## config.mk

```make
export PLATFORM = ihp-sg13g2
export DESIGN_NAME = i2c_master_ctrl
export DESIGN_NICKNAME = d
export VERILOG_FILES = /design/src/rtl/i2c_pkg.sv /design/src/rtl/i2c_scl_timer.sv /design/src/rtl/i2c_master_ctrl.sv
export SDC_FILE = /design/constraint.sdc
export NUM_CORES = 1
export LEC_CHECK = 0
export ABC_CLOCK_PERIOD_IN_PS = 2600
export BUFFER_PORTS_ARGS = -buffer_cell sg13g2_buf_2
export CAP_MARGIN = 5
export CORE_ASPECT_RATIO = 1.5
export CORE_MARGIN = 20
export CORE_UTILIZATION = 40
export DETAILED_ROUTE_END_ITERATION = 6
export PLACE_DENSITY = 0.59
export REMOVE_ABC_BUFFERS = 1
export SLEW_MARGIN = 40
export SYNTH_ARGS = -nofsm -noshare
export SYNTH_HDL_FRONTEND = slang
export SYNTH_SLANG_ARGS = --single-unit
```

## constraint.sdc

```tcl
create_clock -name clk -period 2.6 [get_ports clk]
set_input_delay 0.78 -clock clk [delete_from_list [all_inputs] [get_ports clk]]
set_output_delay 0.78 -clock clk [all_outputs]
set_load 0.01 [all_outputs]
```

## src/rtl/i2c_pkg.sv

```systemverilog
// Shared types and constants for the I2C master controller and its SCL quarter timer.
package i2c_pkg;

  typedef enum logic [3:0] {
    StIdle,
    StStart,
    StAddr,
    StAddrAck,
    StWrByte,
    StWrAck,
    StRdByte,
    StRdAck,
    StStop
  } i2c_mst_state_t;

  // Quarter of a bit time: SCL low in Q0/Q1, high in Q2/Q3.
  typedef logic [1:0] quarter_t;

  localparam quarter_t Q0 = 2'd0;
  localparam quarter_t Q1 = 2'd1;
  localparam quarter_t Q2 = 2'd2;
  localparam quarter_t Q3 = 2'd3;

  localparam logic I2C_ACK  = 1'b0;
  localparam logic I2C_NACK = 1'b1;
  localparam int unsigned I2C_BITS_PER_BYTE = 8;

endpackage

```

## src/rtl/i2c_scl_timer.sv

```systemverilog
// Divides clk into SCL quarter periods of CLK_DIV cycles; hold freezes the count,
// restart clears the count within the current quarter.
module i2c_scl_timer
  import i2c_pkg::*;
#(
  parameter int unsigned CLK_DIV = 4
) (
  input  logic     clk_i,
  input  logic     rst_i,
  input  logic     hold_i,
  input  logic     restart_i,
  output quarter_t quarter_o,
  output logic     qtr_start_o,
  output logic     qtr_end_o,
  output logic     mid_o
);

  localparam logic [7:0] CntMax = 8'(CLK_DIV - 1);
  localparam logic [7:0] CntMid = 8'(CLK_DIV / 2);

  logic [7:0] cnt_q, cnt_d;
  quarter_t   qtr_q, qtr_d;

  always_comb begin
    cnt_d     = cnt_q;
    qtr_d     = qtr_q;
    qtr_end_o = 1'b0;
    if (restart_i) begin
      cnt_d = '0;
    end else if (!hold_i) begin
      if (cnt_q == CntMax) begin
        cnt_d     = '0;
        qtr_d     = qtr_q + 2'd1;
        qtr_end_o = 1'b1;
      end else begin
        cnt_d = cnt_q + 8'd1;
      end
    end
  end

  always_ff @(posedge clk_i) begin
    if (rst_i) begin
      cnt_q <= '0;
      qtr_q <= Q0;
    end else begin
      cnt_q <= cnt_d;
      qtr_q <= qtr_d;
    end
  end

  assign quarter_o   = qtr_q;
  assign qtr_start_o = (cnt_q == '0);
  assign mid_o       = (cnt_q >= CntMid);

endmodule

```

## src/rtl/i2c_master_ctrl.sv

```systemverilog
// Transaction-level I2C master: START, address byte, 0-15 data bytes, ACK/NACK, STOP.
// Define I2C_MASTER_CLK_STRETCH_EN to let a slave stretch the SCL high phase via scl_in.
module i2c_master_ctrl
  import i2c_pkg::*;
#(
  parameter int unsigned CLK_DIV = 4
) (
  input  logic       clk,
  input  logic       rst,
  input  logic       cmd_valid,
  output logic       cmd_ready,
  input  logic [6:0] cmd_addr,
  input  logic       cmd_rw,
  input  logic [3:0] cmd_len,
  input  logic [7:0] tx_data,
  input  logic       tx_valid,
  output logic       tx_ready,
  output logic [7:0] rx_data,
  output logic       rx_valid,
  output logic       scl_out,
  output logic       sda_out,
  input  logic       sda_in,
  input  logic       scl_in,
  output logic       busy,
  output logic       done,
  output logic       nack_err
);

  localparam logic [2:0] LastBit = 3'(I2C_BITS_PER_BYTE - 1);

  i2c_mst_state_t state_q, state_d;
  logic [7:0] shreg_q, shreg_d;
  logic [2:0] bit_cnt_q, bit_cnt_d;
  logic [3:0] len_q, len_d;
  logic       rw_q, rw_d;
  logic       nack_q, nack_d;
  logic       samp_q, samp_d;
  logic [7:0] rx_data_q, rx_data_d;
  logic       rx_valid_q, rx_valid_d;

  quarter_t quarter;
  logic     qtr_start, qtr_end, mid;
  logic     hold, restart, wr_load, sample, bit_end;

  // First cycle of the first bit of a write byte: the byte must be present to proceed.
  assign wr_load = (state_q == StWrByte) && (bit_cnt_q == LastBit) && (quarter == Q0) &&
                   qtr_start;
  assign hold    = ((state_q == StIdle) && !cmd_valid) || (wr_load && !tx_valid);
  assign sample  = qtr_end && (quarter == Q2);
  assign bit_end = qtr_end && (quarter == Q3);

`ifdef I2C_MASTER_CLK_STRETCH_EN
  assign restart = (state_q != StIdle) && (quarter == Q2) && !scl_in;
`else
  logic unused_scl_in;
  assign unused_scl_in = scl_in;
  assign restart       = 1'b0;
`endif

  i2c_scl_timer #(
    .CLK_DIV(CLK_DIV)
  ) u_timer (
    .clk_i      (clk),
    .rst_i      (rst),
    .hold_i     (hold),
    .restart_i  (restart),
    .quarter_o  (quarter),
    .qtr_start_o(qtr_start),
    .qtr_end_o  (qtr_end),
    .mid_o      (mid)
  );

  assign cmd_ready = (state_q == StIdle);
  assign busy      = (state_q != StIdle);
  assign tx_ready  = wr_load && tx_valid;
  assign rx_data   = rx_data_q;
  assign rx_valid  = rx_valid_q;

  // Pad drive: 1 releases the open-drain line.
  always_comb begin
    scl_out = 1'b1;
    sda_out = 1'b1;
    case (state_q)
      StStart: begin
        scl_out = (quarter != Q3);
        sda_out = !quarter[1];
      end
      StAddr: begin
        scl_out = quarter[1];
        sda_out = shreg_q[7];
      end
      StWrByte: begin
        scl_out = quarter[1];
        sda_out = wr_load ? 1'b1 : shreg_q[7];
      end
      StAddrAck, StWrAck, StRdByte: begin
        scl_out = quarter[1];
      end
      StRdAck: begin
        scl_out = quarter[1];
        sda_out = (len_q == 4'd1) ? I2C_NACK : I2C_ACK;
      end
      StStop: begin
        scl_out = quarter[1];
        sda_out = (quarter == Q3) && mid;
      end
      default: ;
    endcase
  end

  always_comb begin
    state_d    = state_q;
    shreg_d    = shreg_q;
    bit_cnt_d  = bit_cnt_q;
    len_d      = len_q;
    rw_d       = rw_q;
    nack_d     = nack_q;
    samp_d     = samp_q;
    rx_data_d  = rx_data_q;
    rx_valid_d = 1'b0;
    done       = 1'b0;
    nack_err   = 1'b0;
    if (sample) samp_d = sda_in;
    case (state_q)
      StIdle: begin
        if (cmd_valid) begin
          state_d   = StStart;
          shreg_d   = {cmd_addr, cmd_rw};
          rw_d      = cmd_rw;
          len_d     = cmd_len;
          nack_d    = 1'b0;
          bit_cnt_d = LastBit;
        end
      end
      StStart: begin
        if (bit_end) state_d = StAddr;
      end
      StAddr, StWrByte: begin
        if (tx_ready) shreg_d = tx_data;
        if (bit_end) begin
          shreg_d   = {shreg_q[6:0], 1'b0};
          bit_cnt_d = bit_cnt_q - 3'd1;
          if (bit_cnt_q == '0) state_d = (state_q == StAddr) ? StAddrAck : StWrAck;
        end
      end
      StAddrAck: begin
        if (bit_end) begin
          bit_cnt_d = LastBit;
          if (samp_q == I2C_NACK) begin
            nack_d  = 1'b1;
            state_d = StStop;
          end else if (len_q == '0) begin
            state_d = StStop;
          end else begin
            state_d = rw_q ? StRdByte : StWrByte;
          end
        end
      end
      StWrAck: begin
        if (bit_end) begin
          bit_cnt_d = LastBit;
          if (samp_q == I2C_NACK) begin
            nack_d  = 1'b1;
            state_d = StStop;
          end else begin
            len_d   = len_q - 4'd1;
            state_d = (len_q == 4'd1) ? StStop : StWrByte;
          end
        end
      end
      StRdByte: begin
        if (sample) shreg_d = {shreg_q[6:0], sda_in};
        if (bit_end) begin
          bit_cnt_d = bit_cnt_q - 3'd1;
          if (bit_cnt_q == '0) begin
            rx_data_d  = shreg_q;
            rx_valid_d = 1'b1;
            state_d    = StRdAck;
          end
        end
      end
      StRdAck: begin
        if (bit_end) begin
          bit_cnt_d = LastBit;
          len_d     = len_q - 4'd1;
          state_d   = (len_q == 4'd1) ? StStop : StRdByte;
        end
      end
      StStop: begin
        if (bit_end) begin
          state_d  = StIdle;
          done     = 1'b1;
          nack_err = nack_q;
        end
      end
      default: state_d = StIdle;
    endcase
  end

  always_ff @(posedge clk) begin
    if (rst) begin
      state_q    <= StIdle;
      shreg_q    <= '0;
      bit_cnt_q  <= LastBit;
      len_q      <= '0;
      rw_q       <= 1'b0;
      nack_q     <= 1'b0;
      samp_q     <= 1'b1;
      rx_data_q  <= '0;
      rx_valid_q <= 1'b0;
    end else begin
      state_q    <= state_d;
      shreg_q    <= shreg_d;
      bit_cnt_q  <= bit_cnt_d;
      len_q      <= len_d;
      rw_q       <= rw_d;
      nack_q     <= nack_d;
      samp_q     <= samp_d;
      rx_data_q  <= rx_data_d;
      rx_valid_q <= rx_valid_d;
    end
  end

endmodule
```

==> metrics, run 1 <==
final net count 426; H-tree levels 3; most frequent cells in the layout dfrbpq_1 (41), tiehi (41), buf_2 (40), nor2_1 (35), nand2_1 (33); gr ovfl total 0; unrepaired setup endpoints after global routing false; CTS root buffer buf_4; Compound-Gate Fraction of Synth Area 0.139; switching share of power 0.262; Seq pwr share 0.587; CTS tree done; Pint between 1 and 1.5 mW; max layer used Metal5; Synth Flop Type dfrbpq_1; crit share post-route 0.843; setup TNS 0 ps; crit start category flip-flop; Design Area, Final about 5300 um2; critical path buffer and inverter count 1; initial antenna violation count 0; CTS Buffer Depth 2; Final min period approximately 2200 ps; WL per Instance roughly 22 um; Largest delay share family, worst path simple AND/OR/NAND/NOR gates; multiplexer share of the synthesized area 0.0285; post-DP HPWL about 7200 um; slowest cell on the critical path nor2_1; FF+latch area roughly 2000 um2; Mapped Avg Cell Area roughly 15 um2; total of max-cap violations 0; fillers between 600 and 700; first-pass GRT wire length between 10000 and 15000 um; Worst EP arrival 1410 ps; Metal4 Wirelength approximately 110 um; count of input and output buffers 40; row cnt 33; setup bufs post-CTS 0; WS Path Type reg -> out; yosys warns 1; routed wl Metal3 roughly 4000 um; DRC 0; IO Count 42; Area Growth Syn to Fin 18.9%; Clock Sinks 41; Num CTS Buffers 9; Gate power share 0.243; Pins Over Slew Limit 0; outcome finished clean; worst vdd ir 0.00340 V; CP Capture Type output pin; Die W 126 um; Relative slew margins 0.796; DIE AREA about 21000 um2; CP max FO 6; die height 169 um; clock-pin slew on the worst setup and hold paths 50 ps; Initial DRC Count ~120; core area around 11000 um2; DP Area slightly above 5000 um2; post_cts resized 0; multi-input logic area around 2200 um2; pin count of the biggest net entering global routing 9; slowest cell delay on critical path ~270 ps; Syn Inst Count just over 300; skew final 8.80 ps; Metal2 WL roughly 4800 um; Tightest Pin Transition between 500 and 600 ps; Seq/Total Area, Yosys 0.450; Power Density 320 nW/um2; synthesized flop and latch total 41; tap cells 0; CP Data Required Time ~1800 ps; highest clock rate 456 MHz; ant diodes 0; Final Hold Fails 0; Starting Density 0.416; largest family of logic cells by synthesized area simple AND/OR/NAND/NOR gates; Hold WC Path Type reg -> reg; GPL Wtd Cong ~0.53; Leakage between 300 and 400 nW; Synth Cell Area 4460 um2; Detailed Route WL 8910 um; Initial DRT Pass Iterations 4; number of global-route vias before repair 2346; crit-path cells nor2_1, nand3_1, nor3_1, and2_1, buf_2; P_sw roughly 450 uW; Total Routing Usage GR 0.0602; via/cell ratio 5.62; fraction of layout instances using a drive strength above 1 0.131; via count about 2300; Skew-Pair Late Insertion Delay 230 ps; pins over their fanout limit 0; # hold bufs at CTS 0; unique cell type count in the Yosys netlist 30; share of total power in the clock network 0.170; Simple-Gate Fraction of Synth Area 0.299; Setup violations, final 0; DRT antenna net count 0; area share of xor/xnor cells in the synthesized design 0.0325
[power by group through the flow]
stage / Clock (mW) / Combinational (mW) / Sequential, mW
after floorplan: 0 / 0.279 / 0.999
after global placement: 0 / 0.408 / 1.01
after detailed placement: 0 / 0.413 / 1.01
after CTS: 0.300 / 0.415 / 0.998
after global routing: 0.330 / 0.463 / 1.00
final: 0.290 / 0.413 / 0.998
[synth_stat cells (all sizes together), types with 8 or more instances]
| cell | instances | area [um2] |
|---|---|---|
| a21oi | 28 | 259 |
| a22oi | 11 | 119 |
| and3 | 11 | 140 |
| buf | 15 | 122 |
| dfrbpq | 41 | 2010 |
| inv | 18 | 99.8 |
| nand2 | 33 | 240 |
| nand2b | 10 | 90.7 |
| nand3 | 8 | 72.6 |
| nor2 | 35 | 254 |
| nor2b | 9 | 81.6 |
| nor3 | 18 | 163 |
| o21ai | 22 | 200 |
[registers in the layout, summed over array words and instances (netlist names)]
signal	count
u_timer.quarter_o	2
rx_valid	1
rw_q	1
len_q	4
samp_q	1
state_q	4
rx_data	8
nack_q	1
bit_cnt_q	3
u_timer.cnt_q	8
shreg_q	8
[worst paths after layout]
kind	slack (ps)	depth (start not counted)	end	start
setup reg to reg	700	9	len_q[0]	state_q[3]
setup / recovery	410	5	nack_err	state_q[1]
hold reg to reg	290	2	rx_data[6]	rx_data[6]
hold / removal	290	2	rx_data[6]	rx_data[6]
[logic make-up (layout without fill, tap and decap cells)]
family,Yosys count,count (layout)
other cells,1,41
xor+xnor,10,10
simple gates,148,148
compound gates,64,64
buf+inv,33,94
flops,41,41
mux,7,7
[stage by stage]
| stage | hold slack [ps] | power, mW | worst slack (ps) | cells | util |
|---|---|---|---|---|---|
| 2_1_floorplan | 265 | 1.28 | 562 | 329 | - |
| 3_3_place_gp | 282 | 1.42 | 385 | 389 | 0.480 |
| 3_5_place_dp | 287 | 1.42 | 400 | 389 | 0.480 |
| 4_1_cts | 299 | 1.71 | 382 | 405 | 0.495 |
| 5_1_grt | 314 | 1.80 | 240 | 405 | 0.495 |
| 6_report | 295 | 1.70 | 407 | 405 | 0.495 |
[worst reg2reg max path, delay by kind of cell (launching register included)]
| family | cells | stage delay [ps] |
|---|---|---|
| buffers and inverters | 3 | 430 |
| and+or+nand+nor | 2 | 410 |
| DFF | 1 | 210 |
| AOI/OAI and AO/OA | 3 | 490 |
| muxes | 1 | 240 |
[routing by layer]
metal	GRT usage	vias up
Metal4	0	4
Metal5	0	-
Metal1	-	1247
Metal2	0.155	996
Metal3	0.0935	30
[final cells by class]
cell class                 instances  area share
clock inverter                     7     0.00718
sequential                        41       0.378
tie                               41      0.0560
clock buffer                       9      0.0246
multi-input combinational        229       0.419
inverter                          18      0.0188
timing repair buffer              60      0.0957
No activity file was read; power rests on OpenSTA's default activity.
==> run 2, diff against run 1 <==
- ABC_AREA: not set -> 1
- ABC_CLOCK_PERIOD_IN_PS: 2600 -> 1900
- PLACE_DENSITY: 0.59 -> 0.61
- clock period: 2.6 -> 1.9 ns (I/O delays scaled with it)
==> run 2 against run 1 <==
The flow now finishes with violations (negative setup slack); flip-flop and latch count is the same; hold slack better by 1.8 ps; routed wire length rose by 17%.
==> metrics, run 2 <==
synthesized flop and latch total 41 (unchanged); Relative slew margins 0.836 (+0.0402); Initial DRT Pass Iterations 4 (unchanged); most common cell after layout, fill and taps aside buf_1; IO Count 42 (unchanged); CP max FO 5 (-1); Compound-Gate Fraction of Synth Area 0.0925 (-0.0465); Synth Flop Type dfrbpq_1; final std cells w/o fill 516 (+27%); skew final 7.56 ps (-1.24 ps); die height 172 um (+1.7%); Total Routing Usage GR 0.0656 (+0.00541); Design Power 2.90 mW (+71%); WS Path Type reg -> out; DRC 0 (unchanged); Leakage 341 nW (-3.3%); Num CTS Buffers 9 (unchanged); unrepaired setup endpoints after global routing true; setup TNS -16.2 ps (-16.2 ps); count of input and output buffers 40 (unchanged); pins over their fanout limit 0 (unchanged); CP Data Required Time 1330 ps (-490 ps); post-DP HPWL 7910 um (+10%); crit start category flip-flop; fraction of layout instances using a drive strength above 1 0.176 (+0.0455); routed wl Metal3 4230 um (+6.9%); Setup violations, final 2 (+2); highest clock rate about 520 MHz; largest family of logic cells by synthesized area simple AND/OR/NAND/NOR gates; ant diodes 0 (unchanged); via count 2744 (+21%); Starting Density 0.413 (-0.00308); fillers 752 (+13%); crit share post-route 1.00; DIE AREA 22100 um2 (+3.3%); multiplexer share of the synthesized area 0 (-0.0285); Tightest Pin Transition 411 ps (-101 ps); most frequent cells in the layout buf_1 (61), inv_1 (48), nor2_1 (48), nand3_1 (48), nand2_1 (48); initial antenna violation count 0 (unchanged); Synth Cell Area 4670 um2 (+4.6%); CTS tree done; Area Growth Syn to Fin 27.8%; Mapped Avg Cell Area 12.7 um2 (-13%); Synth area leader dfrbpq_1; Power Density 487 nW/um2 (+52%); Seq/Total Area, Yosys 0.430 (-0.0196); DRT antenna net count 0 (unchanged); Detailed Route WL 10500 um (+17%); Place WS -17.9 ps (-418 ps); Metal2 WL 5870 um (+21%); row cnt 34 (+3.0%); via/cell ratio 5.32 (-5.4%); Syn Inst Count 367 (+21%); Initial DRC Count 89 (-25%); Skew-Pair Late Insertion Delay 230 ps (about the same); failing checks negative setup slack; clock-pin slew on the worst setup and hold paths 50 ps (about the same); Clock Sinks 41 (unchanged); core area 11300 um2 (+5.3%); Simple-Gate Fraction of Synth Area 0.393 (+0.0939); top-count cell post-synth nor2_1; GPL Wtd Cong 0.505 (-5.4%); area share of xor/xnor cells in the synthesized design 0.00622 (-0.0263); Post-synth top cells nor2_1 (55), nand2_1 (53), inv_1 (48), nand3_1 (48), dfrbpq_1 (41); min setup slack post-route -9.45 ps (-417 ps); pin count of the biggest net entering global routing 9 (unchanged); placed insts 470 (+21%); worst vdd ir 0.00802 V (+140%); unique cell type count in the Yosys netlist 26 (-13%); max layer used Metal4; CP Capture Type output pin; total of max-cap violations 0 (unchanged); Die W 128 um (+1.5%); number of global-route vias before repair 2695 (+15%); Metal4 Wirelength 360 um (+230%); Worst EP arrival 1340 ps (-70 ps); area share of the leading cell type in the synthesized netlist 0.430 (-0.0196); H-tree levels 3 (unchanged); Final min period 1910 ps; Final Hold Fails 0 (unchanged); WL per Instance 20.3 um (-7.9%); yosys warns 1 (unchanged); Synth area leaders dfrbpq_1 (43%), nand3_1 (9.3%), nor2_1 (8.6%), nand2_1 (8.2%), inv_1 (5.6%); CTS root buffer buf_4; final net count 537 (+26%); tap cells 0 (unchanged); Hold WC Path Type reg -> reg; Pins Over Slew Limit 0 (unchanged); CTS Buffer Depth 2 (unchanged); first-pass GRT wire length 16200 um (+13%); gr ovfl total 0 (unchanged); outcome finished, violations left
-- run 2: logic make-up (layout without fill, tap and decap cells) --
logic type | count (synthesis) | after routing
flip-flops | 41 | 41
XOR/XNOR | 2 | 2
AO/OA/AOI/OAI | 45 | 45
other | 1 | 41
AND/OR/NAND/NOR | 219 | 219
buffers and inverters | 59 | 168
-- run 2: stage by stage --
step	cell area (um2)	utilization	hold slack, ps
2_1_floorplan	4870	-	271
3_3_place_gp	5470	0.485	283
3_5_place_dp	5470	0.485	286
4_1_cts	5840	0.518	300
5_1_grt	5960	0.528	318
6_report	5960	0.528	296
-- run 2: per-layer routing --
metal   vias up  GRT usage
Metal3       67     0.0966
Metal1     1484          -
Metal4        0          0
Metal2     1193      0.175
Metal5        -          0
-- run 2: final timing paths --
check                                   to                 start  slack (ps)  cells after the start
worst min-delay path            rx_data[1]            rx_data[1]         300                      2
worst max-delay path              nack_err  u_timer.quarter_o[0]          -9                     10
worst min register to register  rx_data[1]            rx_data[1]         300                      2
worst max register to register    rx_valid  u_timer.quarter_o[0]          60                     20
-- run 2: worst max-delay path, stage by stage, from the launching register on --
cell and delay (ps):
dfrbpq_1 230, nor3_2 140, nand3_1 160, nor3_2 150, nor2_2 70, nand2_2 40, inv_2 30, nand3_1 60
nor2_2 60, and2_1 70, buf_2 80
-- run 2: what timing repair did --
item | CTS | global route
endpoints found under the setup margin | 2 | 5
setup buffers | 22 | 9
gates cloned | 0 | 0
pin swaps | 2 | 8
hold buffers | 0 | 0
gates resized for setup | 14 | 17
-- run 2: report_power, final --
group          switching (mW)  internal, mW
Sequential             0.0775          1.37
Clock                   0.214         0.185
Combinational           0.664         0.392
Total                   0.955          1.95
-- run 2: area by class of cell --
type | instances | area [um2] | area share
clock buffer | 9 | 131 | 0.0219
clock inverter | 7 | 38.1 | 0.00639
multi-input combinational | 266 | 2370 | 0.397
sequential | 41 | 2020 | 0.338
tie | 41 | 298 | 0.0499
inverter | 49 | 288 | 0.0484
timing repair buffer | 103 | 824 | 0.138
==> run 3, diff against run 2 <==
- RECOVER_POWER: not set -> 50
==> run 3 against run 2 <==
Clock-buffer cell count did not move; die area stayed put; clock power hardly changed; via count is 0.33% lower; sequential share of layout area grew 0.11 points; the run still ends with negative setup slack unresolved; combinational power is essentially flat; critical path type unchanged; highest routed layer unchanged; largest cell class unchanged; register-to-register slack about the same.
==> metrics, run 3 (synthesis results as in run 2) <==
WS Path Type reg -> out; most common cell after layout, fill and taps aside buf_1; Initial DRT Pass Iterations 4 (unchanged); DRC 0 (unchanged); worst vdd ir 0.00798 V (-0.46%); Place WS -17.9 ps (unchanged); pins over their fanout limit 0 (unchanged); row cnt 34 (unchanged); count of input and output buffers 40 (unchanged); CP Launch Point u_timer.quarter_o[0]; via/cell ratio 5.30 (-0.33%); placed insts 470 (unchanged); CTS Buffer Depth 2 (unchanged); CP Data Required Time 1330 ps (about the same); core area 11300 um2 (unchanged); initial antenna violation count 0 (unchanged); H-tree levels 3 (unchanged); CTS tree done; crit share post-route 1.00 (-0.00105); Final Hold Fails 0 (unchanged); Design Area, Final 5940 um2 (-0.33%); Pins Over Slew Limit 0 (unchanged); fraction of layout instances using a drive strength above 1 0.157 (-0.0194); unrepaired setup endpoints after global routing true; Relative slew margins 0.836 (about the same); Detailed Route WL 10400 um (-0.22%); GPL Wtd Cong 0.505 (unchanged); DP Area 5470 um2 (unchanged); tap cells 0 (unchanged); Initial DRC Count 88 (-1.1%); Final min period 1910 ps (-2.00 ps); Num CTS Buffers 9 (unchanged); fin util 0.526 (-0.00177); first-pass GRT wire length 16200 um (unchanged); total of max-cap violations 0 (unchanged); Hold WC Path Type reg -> reg; die height 172 um (unchanged); Clock Sinks 41 (unchanged); DRT antenna net count 0 (unchanged); Power Density 487 nW/um2 (+0.15%); CP endpoint nack_err; most frequent cells in the layout buf_1 (70), nor2_1 (49), inv_1 (48), nand3_1 (48), nand2_1 (48); ant diodes 0 (unchanged); reg2reg path depth 20 (unchanged); Setup violations, final 2 (unchanged); CTS root buffer buf_4; R2R Path Start u_timer.quarter_o[0]; clock-pin slew on the worst setup and hold paths 50 ps (about the same); final std cells w/o fill 516 (unchanged); gr ovfl total 0 (unchanged); skew final 6.94 ps (-0.619 ps); pin count of the biggest net entering global routing 9 (unchanged); IO Count 42 (unchanged); CP max FO 5 (unchanged); terminus of the critical flop-to-flop path rx_valid; crit start category flip-flop; Starting Density 0.413 (unchanged); Tightest Pin Transition 410 ps (-0.357 ps); WL per Instance 20.2 um (-0.22%); via count 2735 (-0.33%); Total Routing Usage GR 0.0656 (unchanged); Skew-Pair Late Insertion Delay 230 ps (about the same); highest clock rate 524 MHz (+0.11%); outcome finished, violations left; Leakage 341 nW (+0.20%); hold_ws 295 ps (-1.83 ps); R2R setup slack 60 ps (about the same); DIE AREA 22100 um2 (unchanged); failing checks negative setup slack; post-DP HPWL 7910 um (unchanged); Worst EP arrival 1340 ps (about the same); min setup slack post-route -7.45 ps (+2.00 ps); Area Growth Syn to Fin 27.3%; Die W 128 um (unchanged); CP Capture Type output pin; number of global-route vias before repair 2695 (unchanged); final net count 537 (unchanged)
-- run 3: cell count changes in the layout (fill, tap and decap cells not counted) --
| cell | before | now |
|---|---|---|
| buf_1 | 61 | 70 |
| buf_2 | 42 | 33 |
| nor2_1 | 48 | 49 |
| nor2_2 | 12 | 11 |
-- run 3: layout make-up --
class	instances	area, um2
clock buffers	9	131
fillers	750	5350
multi-input cells	266	2360
clock inverters	7	38.1
repair buffers	103	807
tie cells	41	298
inverters	49	288
flip-flops and latches	41	2020
-- run 3: worst min path at each step --
stage | start | end | slack, ps | cells after the start
4_1_cts | rx_data[1] | rx_data[1] | 300 | 2
3_3_place_gp | rx_data[5] | rx_data[5] | 280 | 2
2_1_floorplan | rw_q | rw_q | 270 | 2
5_1_grt | rx_data[3] | rx_data[3] | 320 | 2
3_5_place_dp | rx_data[1] | rx_data[1] | 290 | 2
6_report | rx_data[1] | rx_data[1] | 290 | 2
-- run 3: repair_timing --
item | CTS | global route
gates cloned | 0 | 0
setup buffers | 22 | 9
gates resized for setup | 14 | 17
hold buffers | 0 | 0
setup endpoints to repair | 2 | 5
pin swaps | 2 | 8
-- run 3: routing by layer --
metal	track usage	up-vias	wire (um)
Metal5	0	-	0
Metal4	0	0	338
Metal3	0.0966	67	4200
Metal2	0.175	1185	5890
Metal1	-	1483	-
-- run 3: worst max-delay path: stages, from the launching register on --
cell and delay [ps]:
dfrbpq_1 230, nor3_2 140, nand3_1 160, nor3_2 150
nor2_2 70, nand2_2 40, inv_2 30, nand3_1 60
nor2_2 60, and2_1 70, buf_2 80
-- run 3: through the flow --
| stage | power, mW | TNS [ps] |
|---|---|---|
| CTS | 2.86 | 0 |
| finish | 2.90 | -12.2 |
| global placement | 2.40 | -7.13 |
| floorplan | 2.08 | 0 |
| global route | 3.09 | -394 |
| detailed placement | 2.41 | -17.9 |
-- run 3: power by group --
part / internal [mW] / switching, mW / total, mW
sequential: 1.37 / 0.0777 / 1.45
combinational: 0.390 / 0.661 / 1.05
clock: 0.185 / 0.213 / 0.398
